===== config.mk =====
export PLATFORM = asap7
export DESIGN_NAME = spi_deserializer_flat
export DESIGN_NICKNAME = d
export VERILOG_FILES = /design/src/rtl/spi_deserializer_if.sv /design/src/rtl/spi_deserializer.sv /design/src/flat_wrapper.sv
export SDC_FILE = /design/constraint.sdc
export NUM_CORES = 1
export LEC_CHECK = 0
export BUFFER_PORTS_ARGS = -buffer_cell BUFx2_ASAP7_75t_R
export CAP_MARGIN = 20
export CORE_ASPECT_RATIO = 0.8
export CORE_MARGIN = 1.5
export CORE_UTILIZATION = 45
export CORNER = BC
export DETAILED_ROUTE_END_ITERATION = 16
export PLACE_DENSITY = 0.7
export SLEW_MARGIN = 20
export SYNTH_ARGS = -nofsm -noshare
export SYNTH_HDL_FRONTEND = slang
export SYNTH_SLANG_ARGS = --single-unit

===== constraint.sdc =====
# times in ps, capacitances in fF
create_clock -name clk -period 350 [get_ports clk]
set_clock_uncertainty 15 [all_clocks]
set_input_delay 70 -clock clk [delete_from_list [all_inputs] [get_ports clk]]
set_output_delay 70 -clock clk [all_outputs]
set_load 10 [all_outputs]

===== src/rtl/spi_deserializer_if.sv =====
`default_nettype none
// ============================================================================
//  Module      : spi_deserializer_if
//  Description : Bundles the SPI receive pins (sclk, mosi), the receive-FIFO
//                write port (full, write_data, write_en) and the status
//                pulses (done, overrun, frame_err, busy) of spi_deserializer.
//                slave  : deserializer side (consumes pins, drives FIFO/status)
//                master : environment side (drives pins and full)
//  Revision    : 1.0  initial release
// ============================================================================
interface spi_deserializer_if #(
  parameter int DATA_WIDTH = 8
);
  logic                  sclk;
  logic                  mosi;
  logic                  full;
  logic [DATA_WIDTH-1:0] write_data;
  logic                  write_en;
  logic                  done;
  logic                  overrun;
  logic                  frame_err;
  logic                  busy;

  modport slave (
    input  sclk, mosi, full,
    output write_data, write_en, done, overrun, frame_err, busy
  );

  modport master (
    output sclk, mosi, full,
    input  write_data, write_en, done, overrun, frame_err, busy
  );
endinterface
`default_nettype wire


===== src/rtl/spi_deserializer.sv =====
`default_nettype none
// ============================================================================
//  Module      : spi_deserializer
//  Description : SPI receive end. Synchronises sclk/mosi into clk, samples
//                mosi on each rising sclk (MSB first), assembles DATA_WIDTH
//                bit words and writes each one to a receive FIFO with a
//                one-cycle strobe. Reports overrun (FIFO full at store time)
//                and framing errors (mid-frame timeout, stray sclk edge).
//  Ports       : clk        system clock, posedge
//                rst        asynchronous reset, active low
//                bus.sclk   SPI clock, idle low, asynchronous to clk
//                bus.mosi   SPI data, stable around rising sclk
//                bus.full   receive FIFO full
//                bus.write_data / bus.write_en  FIFO write port
//                bus.done / overrun / frame_err one-cycle status pulses
//                bus.busy   high whenever the FSM is not idle
//  Revision    : 1.0  initial release
// ============================================================================
module spi_deserializer #(
  parameter int DATA_WIDTH     = 8,
  parameter int SYNC_STAGES    = 2,
  parameter int TIMEOUT_CYCLES = 64
) (
  input  logic                clk,
  input  logic                rst,
  spi_deserializer_if.slave   bus
);

  localparam int CNT_W  = $clog2(DATA_WIDTH) + 1;
  localparam int IDLE_W = $clog2(TIMEOUT_CYCLES) + 1;

  localparam logic [1:0] ST_IDLE     = 2'd0;
  localparam logic [1:0] ST_SHIFT    = 2'd1;
  localparam logic [1:0] ST_STORE    = 2'd2;
  localparam logic [1:0] ST_COMPLETE = 2'd3;

  localparam logic [CNT_W-1:0]  C_BITS_FULL = CNT_W'(DATA_WIDTH);
  localparam logic [CNT_W-1:0]  C_BITS_REST = CNT_W'(DATA_WIDTH - 1);
  localparam logic [IDLE_W-1:0] C_TIMEOUT   = IDLE_W'(TIMEOUT_CYCLES - 1);

  logic [1:0]             state_q, state_d;
  logic [SYNC_STAGES-1:0] sclk_sync_q, sclk_sync_d;
  logic [SYNC_STAGES-1:0] mosi_sync_q, mosi_sync_d;
  logic                   sclk_prev_q, sclk_prev_d;
  logic [DATA_WIDTH-1:0]  shift_reg_q, shift_reg_d;
  logic [CNT_W-1:0]       bit_counter_q, bit_counter_d;
  logic [IDLE_W-1:0]      idle_cnt_q, idle_cnt_d;
  logic [DATA_WIDTH-1:0]  write_data_q, write_data_d;
  logic                   write_en_q, write_en_d;
  logic                   done_q, done_d;
  logic                   overrun_q, overrun_d;
  logic                   frame_err_q, frame_err_d;
  logic                   busy_q, busy_d;

  logic sclk_s;
  logic mosi_s;
  logic rise;
  logic timeout;

  // Both synchronisers have the same depth so mosi_s is the value that was
  // on the pin when the synced rising edge was captured.
  assign sclk_sync_d = {sclk_sync_q[SYNC_STAGES-2:0], bus.sclk};
  assign mosi_sync_d = {mosi_sync_q[SYNC_STAGES-2:0], bus.mosi};
  assign sclk_s      = sclk_sync_q[SYNC_STAGES-1];
  assign mosi_s      = mosi_sync_q[SYNC_STAGES-1];
  assign sclk_prev_d = sclk_s;
  assign rise        = sclk_s & ~sclk_prev_q;
  assign timeout     = (idle_cnt_q == C_TIMEOUT);

  // --------------------------------------------------------------------------
  // State and datapath registers
  // --------------------------------------------------------------------------
  always_ff @(posedge clk or negedge rst) begin
    if (!rst) begin
      state_q       <= ST_IDLE;
      sclk_sync_q   <= '0;
      mosi_sync_q   <= '0;
      sclk_prev_q   <= 1'b0;
      shift_reg_q   <= '0;
      bit_counter_q <= C_BITS_FULL;
      idle_cnt_q    <= '0;
      write_data_q  <= '0;
      write_en_q    <= 1'b0;
      done_q        <= 1'b0;
      overrun_q     <= 1'b0;
      frame_err_q   <= 1'b0;
      busy_q        <= 1'b0;
    end else begin
      state_q       <= state_d;
      sclk_sync_q   <= sclk_sync_d;
      mosi_sync_q   <= mosi_sync_d;
      sclk_prev_q   <= sclk_prev_d;
      shift_reg_q   <= shift_reg_d;
      bit_counter_q <= bit_counter_d;
      idle_cnt_q    <= idle_cnt_d;
      write_data_q  <= write_data_d;
      write_en_q    <= write_en_d;
      done_q        <= done_d;
      overrun_q     <= overrun_d;
      frame_err_q   <= frame_err_d;
      busy_q        <= busy_d;
    end
  end

  // --------------------------------------------------------------------------
  // Next-state logic
  // --------------------------------------------------------------------------
  always_comb begin
    state_d = state_q;
    case (state_q)
      ST_IDLE: begin
        if (rise) state_d = ST_SHIFT;
      end
      ST_SHIFT: begin
        // Counter at 1 means this rise delivers the last bit of the word.
        if (rise) begin
          if (bit_counter_q == CNT_W'(1)) state_d = ST_STORE;
        end else if (timeout) begin
          state_d = ST_IDLE;
        end
      end
      ST_STORE:    state_d = ST_COMPLETE;
      ST_COMPLETE: state_d = ST_IDLE;
      default:     state_d = ST_IDLE;
    endcase
  end

  // --------------------------------------------------------------------------
  // Datapath and output logic (all outputs registered)
  // --------------------------------------------------------------------------
  always_comb begin
    shift_reg_d   = shift_reg_q;
    bit_counter_d = bit_counter_q;
    idle_cnt_d    = idle_cnt_q;
    write_data_d  = write_data_q;
    write_en_d    = 1'b0;
    done_d        = 1'b0;
    overrun_d     = 1'b0;
    frame_err_d   = 1'b0;
    case (state_q)
      ST_IDLE: begin
        idle_cnt_d = '0;
        if (rise) begin
          shift_reg_d   = {shift_reg_q[DATA_WIDTH-2:0], mosi_s};
          bit_counter_d = C_BITS_REST;
        end
      end
      ST_SHIFT: begin
        if (rise) begin
          shift_reg_d   = {shift_reg_q[DATA_WIDTH-2:0], mosi_s};
          bit_counter_d = bit_counter_q - CNT_W'(1);
          idle_cnt_d    = '0;
        end else if (timeout) begin
          // Abandon the partial word; the frame never reports done.
          frame_err_d   = 1'b1;
          shift_reg_d   = '0;
          bit_counter_d = C_BITS_FULL;
          idle_cnt_d    = '0;
        end else begin
          idle_cnt_d = idle_cnt_q + IDLE_W'(1);
        end
      end
      ST_STORE: begin
        // full is only consulted here; the word is either written or dropped.
        if (bus.full) begin
          overrun_d = 1'b1;
        end else begin
          write_en_d   = 1'b1;
          write_data_d = shift_reg_q;
        end
        // A rise here belongs to no word; flag it but keep sequencing.
        if (rise) frame_err_d = 1'b1;
      end
      ST_COMPLETE: begin
        done_d        = 1'b1;
        bit_counter_d = C_BITS_FULL;
        if (rise) frame_err_d = 1'b1;
      end
      default: ;
    endcase
  end

  assign busy_d = (state_d != ST_IDLE);

  assign bus.write_data = write_data_q;
  assign bus.write_en   = write_en_q;
  assign bus.done       = done_q;
  assign bus.overrun    = overrun_q;
  assign bus.frame_err  = frame_err_q;
  assign bus.busy       = busy_q;

endmodule
`default_nettype wire


===== src/flat_wrapper.sv =====
// flat-port wrapper written by rule: the top's interface ports become plain ports
module spi_deserializer_flat 
#(
  parameter int DATA_WIDTH     = 8,
  parameter int SYNC_STAGES    = 2,
  parameter int TIMEOUT_CYCLES = 64
)
  (clk, rst, bus_sclk, bus_mosi, bus_full, bus_write_data, bus_write_en, bus_done, bus_overrun, bus_frame_err, bus_busy);
  spi_deserializer_if #(.DATA_WIDTH(DATA_WIDTH)) bus_i ();
  input  logic clk;
  input  logic rst;
  input wire logic [$bits(bus_i.sclk)-1:0] bus_sclk;
  input wire logic [$bits(bus_i.mosi)-1:0] bus_mosi;
  input wire logic [$bits(bus_i.full)-1:0] bus_full;
  output wire logic [$bits(bus_i.write_data)-1:0] bus_write_data;
  output wire logic [$bits(bus_i.write_en)-1:0] bus_write_en;
  output wire logic [$bits(bus_i.done)-1:0] bus_done;
  output wire logic [$bits(bus_i.overrun)-1:0] bus_overrun;
  output wire logic [$bits(bus_i.frame_err)-1:0] bus_frame_err;
  output wire logic [$bits(bus_i.busy)-1:0] bus_busy;
  assign bus_i.sclk = bus_sclk;
  assign bus_i.mosi = bus_mosi;
  assign bus_i.full = bus_full;
  assign bus_write_data = bus_i.write_data;
  assign bus_write_en = bus_i.write_en;
  assign bus_done = bus_i.done;
  assign bus_overrun = bus_i.overrun;
  assign bus_frame_err = bus_i.frame_err;
  assign bus_busy = bus_i.busy;
  spi_deserializer #(.DATA_WIDTH(DATA_WIDTH), .SYNC_STAGES(SYNC_STAGES), .TIMEOUT_CYCLES(TIMEOUT_CYCLES)) u_core (.clk(clk), .rst(rst), .bus(bus_i));
endmodule

* Yosys cells after proc, flatten, opt, wreduce, memory -nomap -nowiden
Cells that the tools add are included.
** Operators by class
- Order comparisons :: 0
- Reduce and logical (&&, ||, !) cells :: 8
- Eq/ne operators :: 7
- Shift-type cells :: 0
- Bitwise operators :: 3
- Div/mod/pow operators :: 0
- Muxes and demuxes :: 25
- $add $sub $neg :: 2
- $mul :: 0
** Operator list (number)
- 2-to-1 mux 8 bit :: 3
- one-hot mux 8 bit (2 select lines) :: 1
- 2-to-1 mux 7 bit :: 2
- one-hot mux 7 bit (2 select lines) :: 1
- 2-to-1 mux 4 bit :: 3
- one-hot mux 4 bit (3 select lines) :: 1
- 2-to-1 mux 1 bit :: 8
- 2-to-1 mux 2 bit :: 4
- one-hot mux 2 bit (4 select lines) :: 1
- adder 7 x 1 -> 7 bit, second input constant :: 1
- == test 7 x 6 -> 1 bit, second input constant :: 1
- AND reduction 3 bit :: 2
- == test 2 bit, second input constant :: 2
- == test 4 x 1 -> 1 bit, second input constant :: 1
- nonzero test 2 bit :: 2
- subtractor 4 x 1 -> 4 bit, second input constant :: 1
- != test 3 x 1 -> 1 bit, second input constant :: 1
- nonzero test 3 bit :: 1
- == test 2 x 1 -> 1 bit, second input constant :: 1
- logical NOT 2 bit :: 1
- != test 2 x 1 -> 1 bit, second input constant :: 1
- inverter 1 bit :: 2
- one-hot mux 1 bit (2 select lines) :: 1
- AND reduction 2 bit :: 1
- 2 further kinds :: 2
** Storage, ports and cells
- Memories kept :: 0
- Output and inout bits :: 13
- Bits in registers :: 39
- Memory bits (read-only) :: 0
- Input port bits :: 5
- Bits in writable memories :: 0
- Latch bits :: 0
- Logic and storage cells :: 58

* Longest topological paths before layout
- Word-level depth :: 5
- Depth in mapped cells :: 6
- Depth with buffers taken out :: 4

* Worst setup path before layout
OpenSTA, ideal clock, no wires.
- Kind :: reg-to-reg
- From :: reg u_core.idle_cnt_q[0]
- To :: reg u_core.frame_err_q, in the netlist u_core.bus.frame_err
- Path buffers :: 1
- Data required time :: 319.7 ps
- Path slack :: 135.4 ps
- Setup time :: 15.3 ps
- Stages on the path, launching flop included :: 6
- Arrival :: 184.3 ps
- Clock period less this slack :: 214.6 ps
- Cell sequence :: DFFASRHQNx1 OR4x2 OR5x1 BUFx6f OR3x4 OAI21x1
** Between the ends
- Word-level cells in the longest chain between the ends :: 4
** Ends and longest elaborated chain
- start, declared :: line spi_deserializer.sv:47 : logic [IDLE_W-1:0] idle_cnt_q, idle_cnt_d;
- start signal, assigned :: line spi_deserializer.sv:95 : idle_cnt_q <= idle_cnt_d;
- == test 7 x 6 -> 1 bit :: line spi_deserializer.sv:68 : assign timeout = (idle_cnt_q == C_TIMEOUT);
- 2-to-1 mux 1 bit :: line spi_deserializer.sv:153 : end else if (timeout) begin
- 2-to-1 mux 1 bit :: line spi_deserializer.sv:149 : if (rise) begin
- one-hot mux 1 bit (2 select lines) :: line spi_deserializer.sv:140 : case (state_q)
- named net u_core.frame_err_d :: line spi_deserializer.sv:52 : logic frame_err_q, frame_err_d;
- end signal, assigned :: line spi_deserializer.sv:100 : frame_err_q <= frame_err_d;
- end, declared :: line spi_deserializer.sv:52
The timed path passes the listed nets, and every way through them passes these cells.
A chain may end at the register's enable or synchronous reset.

* Worst setup path in the final report
- From :: reg u_core.state_q[1]
- To :: reg u_core.bit_counter_q[0]
** Between the ends
- Word-level cells in the longest chain between the ends :: 3
- Elaborated cells on any way between the ends :: 8
- Classes of those cells :: eq/ne (4); mux (1); reduce/logical (3)
** Ends and longest elaborated chain
- start, declared :: line spi_deserializer.sv:41 : logic [1:0] state_q, state_d;
- start signal, assigned :: line spi_deserializer.sv:89 : state_q <= state_d;
- == test 2 x 1 -> 1 bit, or another cell as far along :: line spi_deserializer.sv:140
- != test 3 x 1 -> 1 bit (no line), or another cell as far along
- AND reduction 3 bit (no line)
- end signal, assigned :: line spi_deserializer.sv:94 : bit_counter_q <= bit_counter_d;
- end, declared :: line spi_deserializer.sv:46 : logic [CNT_W-1:0] bit_counter_q, bit_counter_d;
Parallel ways exist; a longest one is shown, timed or not.

==> results_dict.tcl <==
set metrics [dict create \
    drive_gt1_frac 0.242 \
    hold_viol_final 0 \
    die_x_microns 11.5 \
    grt_overflow_total 0 \
    areaGrowthSynthToFinish_pct 17.0 \
    worst_pin_slew_ps 131 \
    wl_microns 378 \
    slew_headroom 0.590 \
    cts-resized-gates 0 \
    row_count 24 \
    place.detailed.hpwl_microns 275 \
    setup_tns_ps 0 \
    first_global_vias 1430 \
    cts_buffers 5 \
    antennaDiodeCount 0 \
    irDropWorstVdd_uv 2680 \
    synth.cell_area_sq_um 26.0 \
    avgSynthCellArea_sq_um 0.162 \
    cts.reportedPaths.clkPinSlew_ps 25 \
    final_period_minus_worst_setup_slack_ps 295 \
    critical_path.endpoint_type "flop" \
    post_drt_wl_per_cell_microns 1.44 \
    fp.dieArea_sq_um 113 \
    boundaryPins 18 \
    timing.final.max_slew_violations 0 \
    seq_area_frac_synth 0.569 \
    grt_start_max_net_pins 40 \
    placeable_core_area_sq_um 54.9 \
    worst-path-max-fanout 14 \
    seqCellArea_sq_um 14.8 \
    synth_top_area_frac 0.569 \
    track_usage 0.0424 \
    cts-hold-fix-buffers 0 \
    rsz0062_at_grt "false" \
    layout.filler_cells 316 \
    detailedRoute.firstPassIterationCount 2 \
    grt_pass1_wl_microns 636 \
    routed-via-count 1609 \
    insertion_delay_ps 39 \
    max_cap_viol_count 0 \
    setup.reg_to_reg.worst_slack_ps 55 \
    yosys.cell_types.count 29 \
    htree_levels 2 \
    fmax_mhz 3390 \
    count_of_state_elements_after_synthesis 39 \
    yosys_warnings 1 \
    place.port_buffers 17 \
    setup-violations-final 0 \
    cts_post_setup_buffers_inserted 0 \
    footprint_of_the_multi_input_gates_sq_um 9.30 \
    yosys-top-cells-area "DFFASRHQNx1 (57%), OAI22x1 (5.1%), OA21x2 (4.7%)" \
    starting_density_of_the_core 0.473 \
    min_path_type "in2reg" \
    worst-setup-path-type "reg2reg" \
    floorplan.die.height_microns 9.79 \
    result_of_the_run "completed" \
    postSynthCellCount 160 \
    detail_route.iter0.violations 33 \
    finalCritPeriodShare 0.844 \
    worst_setup_path_start_kind "flop" \
    pwr_density_cell_mw_per_mm2 12200 \
    clock_tree_from_tritoncts "built" \
    max-clock-path-buffers 2 \
    place.gp.congestion 0.518 \
    yosys.area.top_type "DFFASRHQNx1" \
    avgViaCountPerCell 6.12 \
    route.detailed.drc 0 \
    total_power_uw 370 \
    cts.root.buffer_cell "BUFx2" \
    tritoncts_num_sinks 39 \
    final_nets 219 \
    worstPathArrival_ps 305 \
    leakage_nw 13.6 \
    ant_nets 0 \
    cp_data_required_time_ps 360 \
]
## routing by layer
metal  wire length, microns  global-route usage
M2                      160               0.102
M3                      176              0.0744
M4                       27              0.0161
M5                       14              0.0161
M6                        0                   0
M7                        0                   0
## cells in the mapped netlist, drive strengths merged
cell type and instances:
AO211 1, OAI21 5, INV 26, AO221 1, OR5 1, AND3 4
AND2 3, OAI22 9, AND4 5, AO21 7, NAND2 13, OR2 1
TIEHI 1, DFFASRHQN 39, BUF 8, AOI22 1, OA21 12, AOI21 5
OR3 7, AO32 2, XNOR2 1, NOR2 3, OA211 3, OR4 2
## registers in the layout (all words and copies together) (netlist names), 2 cells and up
| name | cells |
|---|---|
| u_core.bit_counter_q | 4 |
| u_core.state_q | 2 |
| u_core.sclk_sync_q | 2 |
| u_core.shift_reg_q | 8 |
| u_core.bus.write_data | 8 |
| u_core.idle_cnt_q | 7 |
| u_core.mosi_sync_q | 2 |
## cells in the final DEF (no fill, tap or decap), types with 2 or more instances in the layout
master / count
NOR2x1: 3
NAND2x1: 13
OAI22x1: 9
OR3x1: 4
AND4x1: 3
DFFASRHQNx1: 39
OAI21x1: 5
OA211x2: 3
OA21x2: 12
AO32x1: 2
OR3x4: 3
TIEHIx1: 39
AO21x1: 7
AND3x1: 4
AND2x2: 3
INVx1: 26
AOI21x1: 5
BUFx2: 22
AND4x2: 2
BUFx8: 2
## layout make-up
| type | count | share of cell area |
|---|---|---|
| sequential | 39 | 0.487 |
| multi-input combinational | 86 | 0.306 |
| tie | 39 | 0.0562 |
| tap | 48 | 0.0461 |
| timing repair buffer | 17 | 0.0408 |
| inverter | 26 | 0.0374 |
| clock buffer | 7 | 0.0235 |
| clock inverter | 1 | 0.00288 |
## power by group
| part | internal [mW] | total (mW) | switching, mW |
|---|---|---|---|
| clock network | 0.0468 | 0.101 | 0.0543 |
| registers | 0.151 | 0.182 | 0.0308 |
| logic | 0.0437 | 0.0873 | 0.0436 |
## cells by family after synthesis
logic type,Yosys count,share of synthesized area
AOI/OAI and AO/OA,46,0.209
DFF,39,0.569
and+or+nand+nor,39,0.143
buffers and inverters,34,0.0707
xor gates and xnor gates,1,0.00618
other,1,0.00168
## worst max-delay path, cell delays in order, from the launching register on
cell and delay, ps:
DFFASRHQNx1 80, INVx1 57, OR3x1 64, OA211x2 49, AOI22x1 11
## final timing paths
| check | start | end | depth (start not counted) |
|---|---|---|---|
| hold / removal | bus_mosi | u_core.mosi_sync_q[0]$_DFF_PN0_ | 1 |
| max in group asynchronous | rst | u_core.bit_counter_q[3]$_DFFE_PN1P_ | 1 |
| setup reg to reg | u_core.state_q[1]$_DFF_PN0_ | u_core.bit_counter_q[0]$_DFFE_PN0P_ | 4 |
| min in group asynchronous | rst | u_core.shift_reg_q[1]$_DFFE_PN0P_ | 1 |
| hold reg to reg | u_core.mosi_sync_q[0]$_DFF_PN0_ | u_core.mosi_sync_q[1]$_DFF_PN0_ | 1 |
| setup / recovery | u_core.state_q[1]$_DFF_PN0_ | u_core.bit_counter_q[0]$_DFFE_PN0P_ | 4 |
## stage by stage
step / area (sq um) / hold WS [ps] / std cells / setup WS (ps) / util
after floorplan: 27.6 / 15.8 / 198 / 135 / -
after global placement: 29.6 / 16.0 / 255 / 64.3 / 0.538
after detailed placement: 29.6 / 16.3 / 255 / 60.2 / 0.538
after CTS: 30.4 / 11.4 / 263 / 56.8 / 0.553
after global routing: 30.4 / 9.69 / 263 / 48.7 / 0.553
final: 30.4 / 12.8 / 263 / 54.7 / 0.553
Power figures use the tool's default switching activity.
